$ cat config.mk
export PLATFORM = asap7
export DESIGN_NAME = mem_burst_scheduler_flat
export DESIGN_NICKNAME = d
export VERILOG_FILES = /design/src/rtl/mem_burst_scheduler_pkg.sv /design/src/rtl/mem_burst_scheduler_if.sv /design/src/rtl/mem_sched_rr_pick.sv /design/src/rtl/mem_burst_scheduler.sv /design/src/flat_wrapper.sv
export SDC_FILE = /design/constraint.sdc
export NUM_CORES = 1
export LEC_CHECK = 0
export BUFFER_PORTS_ARGS = -buffer_cell BUFx2_ASAP7_75t_R
export CAP_MARGIN = 20
export CORE_MARGIN = 1.5
export CORE_UTILIZATION = 49
export CORNER = WC
export CTS_CLUSTER_DIAMETER = 10
export DETAILED_ROUTE_END_ITERATION = 7
export PLACE_DENSITY = 0.88
export SYNTH_ARGS = -nofsm -noshare
export SYNTH_HDL_FRONTEND = slang
export SYNTH_SLANG_ARGS = --single-unit
$ cat constraint.sdc
# times in ps, capacitances in fF
create_clock -name clk -period 1040 [get_ports clk]
set_input_delay 208 -clock clk [delete_from_list [all_inputs] [get_ports clk]]
set_output_delay 208 -clock clk [all_outputs]
set_load 3 [all_outputs]
$ cat src/rtl/mem_burst_scheduler_pkg.sv
// Shared types and constants for the memory burst scheduler.
// Request beats, FSM state encoding, and the burst-length helper.
package mem_burst_scheduler_pkg;

  localparam int NUM_OF_CORES             = 4;
  localparam int MEM_SCHED_TIMEOUT_CYCLES = 256;

  typedef struct packed {
    logic        vld;
    logic [2:0]  core_id;
    logic [7:0]  access_length;
    logic [31:0] addr;
  } request_t;

  typedef enum logic [0:0] {
    MS_IDLE  = 1'b0,
    MS_BURST = 1'b1
  } mem_sched_state_t;

  // A zero-length request still moves one beat.
  function automatic logic [7:0] eff_len(input logic [7:0] len);
    return (len == 8'd0) ? 8'd1 : len;
  endfunction

endpackage

$ cat src/rtl/mem_burst_scheduler_if.sv
// Core/memory side bundle of the burst scheduler.
// master = scheduler view, slave = cores + memory view.
interface mem_burst_scheduler_if;
  import mem_burst_scheduler_pkg::*;

  request_t [NUM_OF_CORES-1:0] core_req;
  logic     [NUM_OF_CORES-1:0] core_ready;
  request_t                    mem_req;
  logic                        mem_ready;
  request_t                    mem_rsp;
  logic     [1:0]              grant_id;
  logic                        busy;
  logic     [1:0]              err_flags;

  modport master (
    input  core_req, mem_ready, mem_rsp,
    output core_ready, mem_req, grant_id, busy, err_flags
  );

  modport slave (
    output core_req, mem_ready, mem_rsp,
    input  core_ready, mem_req, grant_id, busy, err_flags
  );

endinterface

$ cat src/rtl/mem_sched_rr_pick.sv
// Combinational round-robin picker: first eligible index at or after rr_ptr.
// No state, no latency.
module mem_sched_rr_pick (
  input  logic [3:0] eligible,
  input  logic [1:0] rr_ptr,
  output logic       found,
  output logic [1:0] idx
);

  always_comb begin
    logic [1:0] cand;
    cand  = '0;
    found = 1'b0;
    idx   = rr_ptr;
    for (int k = 0; k < 4; k++) begin
      cand = rr_ptr + 2'(k);
      if (!found && eligible[cand]) begin
        found = 1'b1;
        idx   = cand;
      end
    end
  end

endmodule

$ cat src/rtl/mem_burst_scheduler.sv
// Round-robin burst scheduler: one core owns the memory port per burst, with per-core credit limit.
// MEM_SCHED_TIMEOUT_EN adds a 256-cycle mem_ready stall abort (err_flags[1]).
module mem_burst_scheduler
  import mem_burst_scheduler_pkg::*;
#(
  parameter int MAX_OUTSTANDING = 4
) (
  input  logic                  clk,
  input  logic                  reset,
  mem_burst_scheduler_if.master bus
);

  localparam logic [0:0] S_IDLE  = 1'(MS_IDLE);
  localparam logic [0:0] S_BURST = 1'(MS_BURST);
  localparam logic [3:0] MAX_OUT = 4'(MAX_OUTSTANDING);

  logic [0:0] r_state;
  logic [1:0] r_rr_ptr;
  logic [1:0] r_grant_id;
  logic [7:0] r_beat_cnt;
  logic [3:0] r_outstanding [NUM_OF_CORES];
  logic       r_err_underflow;

  request_t                  w_gnt_req;
  logic                      w_busy;
  logic                      w_last_beat;
  logic                      w_done;
  logic                      w_timeout;
  logic                      w_err_timeout;
  logic [NUM_OF_CORES-1:0]   w_eligible;
  logic                      w_found;
  logic [1:0]                w_pick;
  logic [NUM_OF_CORES-1:0]   w_inc;
  logic [NUM_OF_CORES-1:0]   w_dec;
  logic                      w_underflow;
  logic [NUM_OF_CORES-1:0]   w_core_ready;
  logic                      w_unused_rsp;

  assign w_gnt_req   = bus.core_req[r_grant_id];
  assign w_busy      = (r_state == S_BURST);
  assign w_last_beat = w_gnt_req.vld && bus.mem_ready &&
                       (r_beat_cnt == eff_len(w_gnt_req.access_length) - 8'd1);
  assign w_done      = w_busy && w_last_beat;
  assign w_unused_rsp = ^{bus.mem_rsp.access_length, bus.mem_rsp.addr};

  always_comb begin
    for (int i = 0; i < NUM_OF_CORES; i++) begin
      w_eligible[i] = bus.core_req[i].vld && (r_outstanding[i] < MAX_OUT);
    end
  end

  mem_sched_rr_pick u_rr_pick (
    .eligible (w_eligible),
    .rr_ptr   (r_rr_ptr),
    .found    (w_found),
    .idx      (w_pick)
  );

`ifdef MEM_SCHED_TIMEOUT_EN
  logic [8:0] r_stall;
  logic       r_err_timeout;

  // The 256th consecutive stalled cycle is the one that aborts.
  assign w_timeout = w_busy && w_gnt_req.vld && !bus.mem_ready &&
                     (r_stall == 9'(MEM_SCHED_TIMEOUT_CYCLES - 1));
  assign w_err_timeout = r_err_timeout;

  always_ff @(posedge clk or negedge reset) begin
    if (!reset) begin
      r_stall       <= '0;
      r_err_timeout <= 1'b0;
    end else begin
      if (w_busy && !bus.mem_ready && !w_timeout) r_stall <= r_stall + 9'd1;
      else                                         r_stall <= '0;
      if (w_timeout) r_err_timeout <= 1'b1;
    end
  end
`else
  assign w_timeout     = 1'b0;
  assign w_err_timeout = 1'b0;
`endif

  always_ff @(posedge clk or negedge reset) begin
    if (!reset) begin
      r_state    <= S_IDLE;
      r_rr_ptr   <= '0;
      r_grant_id <= '0;
      r_beat_cnt <= '0;
    end else begin
      case (r_state)
        S_IDLE: begin
          if (w_found) begin
            r_state    <= S_BURST;
            r_grant_id <= w_pick;
            r_beat_cnt <= '0;
          end
        end
        S_BURST: begin
          if (!w_gnt_req.vld || w_timeout) begin
            r_state <= S_IDLE;
          end else if (bus.mem_ready) begin
            if (w_last_beat) begin
              r_state  <= S_IDLE;
              r_rr_ptr <= r_grant_id + 2'd1;
            end else begin
              r_beat_cnt <= r_beat_cnt + 8'd1;
            end
          end
        end
        default: r_state <= S_IDLE;
      endcase
    end
  end

  // A simultaneous completion and response on one core cancel out.
  always_comb begin
    w_underflow = 1'b0;
    for (int i = 0; i < NUM_OF_CORES; i++) begin
      w_inc[i]    = w_done && (r_grant_id == 2'(i));
      w_dec[i]    = bus.mem_rsp.vld && (bus.mem_rsp.core_id == 3'(i));
      w_underflow = w_underflow |
                    (w_dec[i] && !w_inc[i] && (r_outstanding[i] == 4'd0));
    end
  end

  always_ff @(posedge clk or negedge reset) begin
    if (!reset) begin
      for (int i = 0; i < NUM_OF_CORES; i++) r_outstanding[i] <= '0;
      r_err_underflow <= 1'b0;
    end else begin
      for (int i = 0; i < NUM_OF_CORES; i++) begin
        if (w_inc[i] && !w_dec[i])
          r_outstanding[i] <= r_outstanding[i] + 4'd1;
        else if (w_dec[i] && !w_inc[i] && (r_outstanding[i] != 4'd0))
          r_outstanding[i] <= r_outstanding[i] - 4'd1;
      end
      if (w_underflow) r_err_underflow <= 1'b1;
    end
  end

  always_comb begin
    w_core_ready = '0;
    if (w_done) w_core_ready[r_grant_id] = 1'b1;
  end

  assign bus.core_ready = w_core_ready;
  assign bus.mem_req    = w_busy ? w_gnt_req : '0;
  assign bus.grant_id   = w_busy ? r_grant_id : 2'd0;
  assign bus.busy       = w_busy;
  assign bus.err_flags  = {w_err_timeout, r_err_underflow};

endmodule

$ cat src/flat_wrapper.sv
// flat-port wrapper written by rule: the top's interface ports become plain ports
module mem_burst_scheduler_flat import mem_burst_scheduler_pkg::*;
#(
  parameter int MAX_OUTSTANDING = 4
)
  (clk, reset, bus_core_req, bus_mem_ready, bus_mem_rsp, bus_core_ready, bus_mem_req, bus_grant_id, bus_busy, bus_err_flags);
  mem_burst_scheduler_if bus_i ();
  input  logic clk;
  input  logic reset;
  input wire logic [$bits(bus_i.core_req)-1:0] bus_core_req;
  input wire logic [$bits(bus_i.mem_ready)-1:0] bus_mem_ready;
  input wire logic [$bits(bus_i.mem_rsp)-1:0] bus_mem_rsp;
  output wire logic [$bits(bus_i.core_ready)-1:0] bus_core_ready;
  output wire logic [$bits(bus_i.mem_req)-1:0] bus_mem_req;
  output wire logic [$bits(bus_i.grant_id)-1:0] bus_grant_id;
  output wire logic [$bits(bus_i.busy)-1:0] bus_busy;
  output wire logic [$bits(bus_i.err_flags)-1:0] bus_err_flags;
  assign bus_i.core_req = bus_core_req;
  assign bus_i.mem_ready = bus_mem_ready;
  assign bus_i.mem_rsp = bus_mem_rsp;
  assign bus_core_ready = bus_i.core_ready;
  assign bus_mem_req = bus_i.mem_req;
  assign bus_grant_id = bus_i.grant_id;
  assign bus_busy = bus_i.busy;
  assign bus_err_flags = bus_i.err_flags;
  mem_burst_scheduler #(.MAX_OUTSTANDING(MAX_OUTSTANDING)) u_core (.clk(clk), .reset(reset), .bus(bus_i));
endmodule
Word-level counts from Yosys, hierarchy flattened
Cells that the tools add are included.
Widths: inputs -> output; s select.

storage, ports and cells
  bits in registers = 30
  output and inout port bits = 53

cells by class
  add/sub/neg operators = 14
  magnitude comparators = 10
  equality and inequality tests = 11
  mux-type cells = 41
  bitwise operators = 4
  reductions and logical operators = 64

operator list
  cell                 number
  $bmux 44 s2          1
  $mux 44              2
  $mux 8               5
  $mux 4               9
  $logic_and 1x1->1    35
  $add 4x1->4 const B  4
  $logic_not 4->1      4
  $lt 4x3->1 const B   4
  $pmux 8 s2           1
  $reduce_bool 4->1    4
  $sub 4x1->4 const B  4
  $lt 2x3->1 const B   5
  $mux 1               13
  $logic_not 1->1      11
  $add 8x1->8 const B  1
  $bmux 1 s2           4
  $eq 8x8->1           1
  $logic_not 8->1      1
  $mux 2               4
  $ne 2x2->1 const B   4
  $reduce_and 4->1     2
  $reduce_bool 2->1    4
  $sub 8x1->8 const B  1
  $eq 3x2->1 const B   2
  13 further kinds     18

Longest topological paths before layout
Gate-level depths: netlist of run 1.

  depth after elaboration = 16
  mapped depth = 18
  depth with buffers taken out = 15

By module
A second synthesis of run 1 with hierarchy kept.

unflattened totals
  cells, all modules = 661
  area, all modules = 74.854 µm²

by module, submodules not included
  module               times used  cells an instance  area an instance (µm²)  seq. area each (µm²)
  mem_burst_scheduler  1           646                73.308                  11.372
  mem_sched_rr_pick    1           15                 1.545                   0.000

Worst setup path before layout of run 1
OpenSTA, ideal clock, no wires.

  path type = input to register
  from = input port bus_core_req[122]
  to = register u_core.r_outstanding[14] (netlist name)
  data arrival time = 913.2 ps
  required time = 1005.6 ps
  slack = 92.4 ps
  stages = 16
  cell sequence = AND2x2 AO211x2 AO222x2 OR4x1 XNOR2x1 OR5x1 OR3x1 BUFx6f INVx1 AND4x1 AND2x2 FAx1 INVx1 OR4x1 OAI21x1 XNOR2x2

between the ends
  word-level cells in the longest chain between the ends = 13
  elaborated cells on any way between the ends = 15
  classes of those cells = add/sub (1); eq/ne (1); mux (4); reduce/logical (9)

ends and longest elaborated chain
  item                             RTL line                       text
  start, declared                  flat_wrapper.sv:10             input wire logic [$bits(bus_i.core_req)-1:0] bus_core_req;
  $bmux 44 s2 *                    mem_burst_scheduler.sv:39      assign w_gnt_req = bus.core_req[r_grant_id];
  $mux 44 (implied by the code) *  mem_burst_scheduler.sv:39
  $logic_not 8->1                  mem_burst_scheduler_pkg.sv:22  return (len == 8'd0) ? 8'd1 : len;
  $mux 8 *                         mem_burst_scheduler_pkg.sv:22
  $sub 8x1->8 *                    mem_burst_scheduler.sv:42      (r_beat_cnt == eff_len(w_gnt_req.access_length) - 8'd1);
  $eq 8x8->1 *                     mem_burst_scheduler.sv:42
  $logic_and 1x1->1 *              mem_burst_scheduler.sv:41      assign w_last_beat = w_gnt_req.vld && bus.mem_ready &&
  $logic_and 1x1->1 *              mem_burst_scheduler.sv:43      assign w_done = w_busy && w_last_beat;
  $logic_and 1x1->1 *              mem_burst_scheduler.sv:119     w_inc[i] = w_done && (r_grant_id == 2'(i));
  $logic_not 1->1                  mem_burst_scheduler.sv:134     else if (w_dec[i] && !w_inc[i] && (r_outstanding[i] != 4'd0))
  $logic_and 1x1->1 (2 in a row)   mem_burst_scheduler.sv:134
  $reduce_bool 2->1 (no line)      -
  end signal, assigned by index    mem_burst_scheduler.sv:133     r_outstanding[i] <= r_outstanding[i] + 4'd1;
  end signal, assigned by index    mem_burst_scheduler.sv:135     r_outstanding[i] <= r_outstanding[i] - 4'd1;
  end, declared                    mem_burst_scheduler.sv:21      logic [3:0] r_outstanding [NUM_OF_CORES];

Every way passes the cells marked *; elsewhere a longest branch is shown, timed or not. The select of a mux whose other input is x is not followed.
A chain may end at the register's enable or synchronous reset.

Worst setup path after layout of run 1
  from = register u_core.r_grant_id[0]
  to = output port bus_core_ready[0]

between the ends
  word-level cells in the longest chain between the ends = 9
  elaborated cells on any way between the ends = 15
  classes of those cells = add/sub (1); order compare (2); eq/ne (1); mux (6); reduce/logical (5)

ends and longest elaborated chain
  item                           RTL line                       text
  start, declared                mem_burst_scheduler.sv:19      logic [1:0] r_grant_id;
  start signal, assigned         mem_burst_scheduler.sv:94      r_grant_id <= w_pick;
  $bmux 44 s2                    mem_burst_scheduler.sv:39
  $mux 44 (implied by the code)  mem_burst_scheduler.sv:39
  $logic_not 8->1                mem_burst_scheduler_pkg.sv:22
  $mux 8                         mem_burst_scheduler_pkg.sv:22
  $sub 8x1->8                    mem_burst_scheduler.sv:42
  $eq 8x8->1                     mem_burst_scheduler.sv:42
  $logic_and 1x1->1              mem_burst_scheduler.sv:41
  $logic_and 1x1->1              mem_burst_scheduler.sv:43
  $mux 4 *                       mem_burst_scheduler.sv:143     if (w_done) w_core_ready[r_grant_id] = 1'b1;
  end, declared                  flat_wrapper.sv:13             output wire logic [$bits(bus_i.core_ready)-1:0] bus_core_ready;

Marks and branches as above.

==> results.md, run 1 <==
* CTS Buf Count at 5
* TritonCTS clock tree: built
* Syn-to-layout area delta at 23.7%
* Slew at the pin closest to its max-slew limit at 264 ps
* Leak at 988 nW
* Row count at 43
* Tot Pwr at 349 uW
* Initial Utilization at 50.9%
* TNS Setup at 0 ps
* # setup viols final at 0
* Post-detail-place hpwl at 1.63 mm
* Drt drc at 0
* DR vias/cell at 7.17
* Final Max Slew Viols at 0
* Placer congestion estimate at 0.600
* DIE HEIGHT at 15.0 um
* Final WL at 2.01 mm
* Worst-path cell chain: BUFx3, AND2x2, AO211x2, AO222x2, OR4x1, XNOR2x1, OR5x1, OR3x1, INVx1, AND4x1, BUFx2
* Register area at 11.4 sq um
* Worst slew margin at 17.4%
* YS warnings at 1
* Crit-path max FO at 18
* DR WL/cell at 2.20 um
* Synth Flop Type: DFFASRHQNx1
* Vias in the first global route at 5790
* Pre-CTS WS at 37.6 ps
* CTS Root Cell: BUFx4
* Cell Pwr Density at 4010 nW/um^2
* Clock network fraction of design power at 5.3%
* Maximum clock path buffer count at 2
* Yosys top cell area share at 16.1%
* 1st-pass router iterations at 4
* H-tree depth at 2
* Period utilisation layout at 97.4%
* Share of layout cells above drive strength 1 at 61.8%
* # IOs at 276
* FMAX at 0.987 GHz
* Die W at 15.0 um
* R2r startpoint: u_core.r_grant_id[0]$_DFFE_PN0P_
* R2R depth at 16
* Seq pwr share at 15.2%
* Nets at 1054
* Antenna cells at 0
* Synth top area cells: DFFASRHQNx1, AND2x2, AO21x1
* DR vias at 6550
* Outcome: finished clean
* First-pass GRT wire length at 3.01 mm
* Minimum clock period at 1013 ps
* Total grt overflow at 0
* Switching Share at 44.7%
* Area of the multi-input gates at 51.3 sq um
* Die area at 225 sq um
* IO buf count at 234
* R2R Setup Slk at 106 ps
* Hold path cells at 1
* Combinational fraction of design power at 79.4%
* Reg clk slew, reported paths at 35 ps
* Yosys cell types at 42
* Final WS setup at 27.2 ps
* CP Buf/Inv Count at 3
* Clk_skew at 6.31 ps
* CP Data Arrival Time at 805 ps
* Post-Syn Area at 70.5 sq um
* Fillcell total at 783
* Critical Path RT at 832 ps
* Syn Area/Cell at 0.113 sq um
* Core Region at 139 sq um
* Fin. Hold Viols at 0
* Worst path max stage delay at 97 ps
* Synth area leader: DFFASRHQNx1
* Pin count of the biggest net entering global routing at 71
* NetSw at 156 uW
* Starting DRT DRC Count at 206
* Sequential area share after synthesis at 16.1%
* Hold worst-path end: u_core.r_rr_ptr[1]$_DFFE_PN0P_
* Number of max-cap violations at 0
* Hold_sp: u_core.r_rr_ptr[1]$_DFFE_PN0P_
* Clock latency on the worst-skew pair at 81 ps
* Flops & latches, synth at 30
* Hold Crit Class: register to register
* RR Endpoint: u_core.r_outstanding[2]$_DFFE_PN0P_
* P_int at 192 uW
* Critical path's top delay family: simple AND/OR/NAND/NOR gates
* Remaining antenna violation count after routing at 0
* CP max stage cell: DFFASRHQNx1
* Critical Path End Type: output port
* Peak VDD IR at 0.00207 V
* Gate Count Post-Synth at 623
* RSZ-0062 raised after global routing: no
* Sink Count at 30
* Setup crit start kind: register
* Kind of critical path: register to output port
* Total GRT Usage at 10.2%
* Asr flop ratio synth at 100%
layout make-up:
type | count | share of cell area (%)
multi-input cells | 474 | 58.8
repair buffers | 250 | 21.0
flip-flops and latches | 30 | 13.0
well taps | 86 | 2.88
inverters | 35 | 1.84
tie cells | 31 | 1.56
clock buffers | 5 | 0.585
clock inverters | 3 | 0.284
per-stage QoR:
stage | hold WS [ps] | utilization (%) | instance area, sq um | cells
final | 104 | 62.9 | 87.2 | 914
after CTS | 103 | 62.8 | 87.1 | 913
after global routing | 106 | 62.9 | 87.2 | 914
after detailed placement | 103 | 62.3 | 86.3 | 905
after floorplan | 95.0 | - | 71.7 | 652
after global placement | 101 | 62.3 | 86.3 | 905
cells in the final DEF, fill, tap and decap left out, types with 2 or more instances in the layout:
cell type    Yosys  final
OA222x2          2      2
AO211x2         17     17
DFFASRHQNx1     30     30
OR5x1            3      3
AO32x1           3      3
OA21x2           5      5
AO21x1          83     83
FAx1             4      4
TIEHIx1          1     30
XNOR2x2         13     13
AO222x2          3      3
AND4x1           7      7
OA211x2         53     53
OR4x1            8      8
NAND2x1         19     19
XOR2x2           5      5
OAI22x1          2      2
OR3x1           19     19
OAI21x1         18     18
BUFx4            0      5
XNOR2x1          2      2
AOI22x1          2      2
BUFx3            2      4
OR2x2           46     46
INVx2            1      2
AND2x2         101    101
INVx1           34     32
INVx4            0      3
NOR2x1          13     13
AND3x1          19     19
OA31x2           3      3
AOI21x1          3      3
AOI211x1        14     14
BUFx2           77    246
state kept, by name (all words and copies together), names as in the netlist:
register and cells:
u_core.r_outstanding 16, u_core.r_beat_cnt 8, u_core.r_grant_id 2, u_core.r_rr_ptr 2
u_core.bus.busy 1, u_core.r_err_underflow 1
synth_stat cells (2+ instances only):
cell type / instances
AND2x2: 101
AO21x1: 83
BUFx2: 77
OA211x2: 53
OR2x2: 46
INVx1: 34
DFFASRHQNx1: 30
AND3x1: 19
NAND2x1: 19
OR3x1: 19
OAI21x1: 18
AO211x2: 17
AOI211x1: 14
NOR2x1: 13
XNOR2x2: 13
OR4x1: 8
AND4x1: 7
OA21x2: 5
XOR2x2: 5
FAx1: 4
AO222x2: 3
AO32x1: 3
AOI21x1: 3
OA31x2: 3
OR5x1: 3
AOI22x1: 2
BUFx3: 2
BUFx6f: 2
OA222x2: 2
OAI22x1: 2
XNOR2x1: 2
routing by layer:
metal  routed length [um]  part of all wire [%]  up-vias  track usage [%]
M6                      0                     0        0                0
M2                    713                    36     3377             23.7
M4                    311                    15      108             4.19
M1                      -                     -     2525                -
M3                    856                    43      540             18.4
M5                    126                   6.3        0             4.06
M7                      0                     0        -                0
how the worst max path moves through the flow:
stage,slack (ps),cells after the start,start,end
6_report,27,11,u_core.r_grant_id[0]$_DFFE_PN0P_,bus_core_ready[0]
5_1_grt,3,11,u_core.r_grant_id[0]$_DFFE_PN0P_,bus_core_ready[0]
4_1_cts,7,11,u_core.r_grant_id[0]$_DFFE_PN0P_,bus_core_ready[0]
3_5_place_dp,38,16,bus_core_req[122],u_core.r_outstanding[2]$_DFFE_PN0P_
3_3_place_gp,42,16,bus_core_req[122],u_core.r_outstanding[2]$_DFFE_PN0P_
2_1_floorplan,92,16,bus_core_req[122],u_core.r_outstanding[14]$_DFFE_PN0P_
what timing repair did:
item / 4_1_cts / 5_1_grt
resized for setup: 2 / 1
hold buffers: 0 / 0
endpoints found under the setup margin: 3 / 3
setup buffers: 0 / 1
power groups by stage:
stage                     Combinational, mW  Sequential (mW)  Clock, mW
final                                 0.277           0.0532     0.0186
after global routing                  0.289           0.0544     0.0197
after CTS                             0.276           0.0535     0.0186
after detailed placement              0.276           0.0542          0
after global placement                0.273           0.0540          0
after floorplan                       0.245           0.0532          0
kinds of logic after synthesis:
| kind of cell | count (synthesis) | synth area share, % |
|---|---|---|
| XOR/XNOR | 20 | 4.59 |
| AO/OA/AOI/OAI | 213 | 36.9 |
| flip-flops | 30 | 16.1 |
| buffers and inverters | 117 | 11.0 |
| adder cells (fa/ha/maj) | 4 | 1.16 |
| AND/OR/NAND/NOR | 237 | 30.1 |
| other | 2 | 0.124 |
Power figures use the tool's default switching activity.
==> run 2: changes to the inputs <==
--- a/config.mk
+++ b/config.mk
@@ -7,6 +7,7 @@
 export LEC_CHECK = 0
 export BUFFER_PORTS_ARGS = -buffer_cell BUFx2_ASAP7_75t_R
 export CAP_MARGIN = 20
+export CORE_ASPECT_RATIO = 0.9
 export CORE_MARGIN = 1.5
 export CORE_UTILIZATION = 49
 export CORNER = WC
==> run 2 against run 1 <==
  * Setup slack improved by 7.4 ps
  * Critical path type unchanged
  * Clock skew fell by 2.3 ps
  * Cell area decreased by 0.10%
  * Fmax is 0.73% higher
  * First-iteration DRC count up 39%
  * Clock-buffer cell count increased by 3
  * Critical endpoint is now bus_core_ready[1]
  * Global-route usage is 0.22 points lower
  * Sequential share of layout area hardly changed
==> results.md, run 2 (same netlist as run 1, synthesis figures left out) <==
* M3 GRT Util at 17.8% (-0.58 points)
* Biggest regs: u_core.r_outstanding (16), u_core.r_beat_cnt (8)
* Post-detail-place hpwl at 1.58 mm (-2.9%)
* Remaining antenna violation count after routing at 0 (unchanged)
* Crit-path max FO at 12 (-6)
* Slew at the pin closest to its max-slew limit at 248 ps (-16.7 ps)
* FMAX at 0.995 GHz (+0.73%)
* TNS Setup at 0 ps (unchanged)
* Peak VDD IR at 0.00188 V (-9.1%)
* Minimum clock period at 1005 ps (-7.38 ps)
* RSZ-0062 raised after global routing: no
* P_int at 197 uW (+2.6%)
* Fin. Hold Viols at 0 (unchanged)
* Final Max Slew Viols at 0 (unchanged)
* Cell Pwr Density at 4050 nW/um^2 (+0.94%)
* Register area at 11.4 sq um (unchanged)
* Clock network fraction of design power at 6.3% (+1.0 points)
* Outcome: finished clean
* RR Endpoint: u_core.r_outstanding[2]$_DFFE_PN0P_
* Drt drc at 0 (unchanged)
* Hold Crit Class: register to register
* CP Data Arrival Time at 797 ps (-7 ps)
* Routed M4 length at 323 um (+3.9%)
* DIE HEIGHT at 14.4 um (-4.1%)
* Critical Path RT at 832 ps (about the same)
* 1st-pass router iterations at 4 (unchanged)
* Most flops, register: u_core.r_outstanding
* NetSw at 154 uW (-1.3%)
* Number of max-cap violations at 0 (unchanged)
* IO buf count at 234 (unchanged)
* Levels on crit path at 12 (+1)
* CP max stage cell: DFFASRHQNx1
* Area of the multi-input gates at 51.3 sq um (unchanged)
* Row count at 41 (-4.7%)
* Hold_sp: u_core.r_outstanding[2]$_DFFE_PN0P_
* Clk_skew at 4.02 ps (-2.30 ps)
* R2r startpoint: u_core.r_grant_id[0]$_DFFE_PN0P_
* Pin count of the biggest net entering global routing at 73 (+2.8%)
* # IOs at 276 (unchanged)
* Nets at 1047 (-0.66%)
* Starting DRT DRC Count at 287 (+39%)
* Worst slew margin at 22.6% (+5.2 points)
* Smallest hold slack at 105 ps (+1.38 ps)
* Die W at 15.6 um (+4.3%)
* M4 Use GR at 3.55% (-0.65 points)
* Total grt overflow at 0 (unchanged)
* Core Region at 139 sq um (+0.53%)
* Hold path cells at 1 (unchanged)
* Most common cell after layout, fill and taps aside: BUFx2
* # setup viols final at 0 (unchanged)
* Share of layout cells above drive strength 1 at 61.5% (-0.33 points)
* Worst path max stage delay at 95 ps (-3 ps)
* Period utilisation layout at 96.7% (-0.71 points)
* DR WL/cell at 2.20 um (+0.16%)
* Commonest cells after routing, fill and taps aside: BUFx2, AND2x2, AO21x1
* # hold bufs at CTS at 0 (unchanged)
* Antenna cells at 0 (unchanged)
* Post-Place Cells at 893 (-1.3%)
* Leak at 994 nW (+0.67%)
* H-tree depth at 2 (unchanged)
* CTS Root Cell: BUFx4
* R2R Setup Slk at 112 ps (+6 ps)
* Reg clk slew, reported paths at 30 ps (-6 ps)
* Worst-path cell chain: BUFx6f, BUFx6f, AND2x2, AO211x2, AO222x2, OR4x1, XNOR2x1, OR5x1, OR3x1, BUFx2, NOR3x1, BUFx2
* Hold worst-path end: u_core.r_outstanding[2]$_DFFE_PN0P_
* Setup crit start kind: register
* Die area at 225 sq um (about the same)
* Initial Utilization at 50.6% (-0.27 points)
* Top Usage Layer GRT: M2
* Syn-to-layout area delta at 23.5%
* Number of flip-flops in the largest register at 16 (unchanged)
* Seq pwr share at 15.8% (+0.6 points)
* Fillcell total at 759 (-3.1%)
* Switching Share at 43.7% (-0.96 points)
* Non-Filler Instances at 903 (-1.2%)
* CTS Buf Count at 5 (unchanged)
* R2R depth at 17 (+1)
* Total GRT Usage at 10.0% (-0.22 points)
* Vias in the first global route at 5861 (+1.2%)
* Kind of critical path: register to output port
* DR vias at 6618 (+1.0%)
* TritonCTS clock tree: built
* Placer congestion estimate at 0.589 (-1.8%)
* Sink Count at 30 (unchanged)
* Critical path's top delay family: simple AND/OR/NAND/NOR gates
* Final WL at 1.99 mm (-1.0%)
* Grt M2 use at 24.2% (+0.57 points)
* Clock latency on the worst-skew pair at 77 ps (-4 ps)
* M3 routed WL at 828 um (-3.3%)
* Maximum clock path buffer count at 2 (unchanged)
* DR vias/cell at 7.33 (+2.3%)
* CP Buf/Inv Count at 4 (+1)
* DRT M2 WL at 710 um (-0.42%)
* Critical Path End Type: output port
* Combinational fraction of design power at 77.9% (-1.5 points)
* First-pass GRT wire length at 3.00 mm (-0.43%)
run 2: final cells by class:
| class | count | area share, % |
|---|---|---|
| Multi-Input combinational cell | 474 | 58.9 |
| Timing Repair Buffer | 243 | 20.8 |
| Sequential cell | 30 | 13.1 |
| Tap cell | 82 | 2.75 |
| Inverter | 35 | 1.88 |
| Tie cell | 31 | 1.56 |
| Clock buffer | 8 | 1.11 |
run 2: layer usage:
metal,up-vias,share of wire (%)
M7,-,0
M6,0,0
M5,2,6.2
M4,108,16
M3,602,42
M2,3393,36
M1,2513,-
run 2: how the worst max path moves through the flow:
| stage | from | to | slack [ps] |
|---|---|---|---|
| floorplan | bus_core_req[122] | u_core.r_outstanding[14]$_DFFE_PN0P_ | 92 |
| global placement | bus_core_req[122] | u_core.r_outstanding[2]$_DFFE_PN0P_ | 54 |
| detailed placement | bus_core_req[33] | u_core.r_outstanding[2]$_DFFE_PN0P_ | 47 |
| CTS | u_core.r_grant_id[0]$_DFFE_PN0P_ | bus_core_ready[1] | 3 |
| global route | u_core.r_grant_id[0]$_DFFE_PN0P_ | bus_core_ready[1] | 9 |
| finish | u_core.r_grant_id[0]$_DFFE_PN0P_ | bus_core_ready[1] | 35 |
run 2: what timing repair did:
item,CTS,global route
cloned,0,1
pin swaps,0,0
hold endpoints to repair,0,0
setup buffers,0,1
gates resized for setup,2,11
endpoints found under the setup margin,1,4
run 2: power by group through the flow:
stage / logic [mW] / clock network, mW / registers, mW
final: 0.274 / 0.0223 / 0.0555
after global placement: 0.269 / 0 / 0.0562
after floorplan: 0.245 / 0 / 0.0532
after detailed placement: 0.271 / 0 / 0.0566
after global routing: 0.287 / 0.0237 / 0.0567
after CTS: 0.271 / 0.0225 / 0.0560
run 2: metrics by stage:
stage | power, mW | cell area [sq um] | setup WS [ps] | utilization (%)
floorplan | 0.299 | 71.7 | 92.4 | -
global placement | 0.325 | 85.7 | 53.9 | 61.5
detailed placement | 0.327 | 85.7 | 46.9 | 61.5
CTS | 0.350 | 86.7 | 2.61 | 62.2
global route | 0.368 | 87.1 | 8.54 | 62.5
finish | 0.352 | 87.1 | 34.6 | 62.5
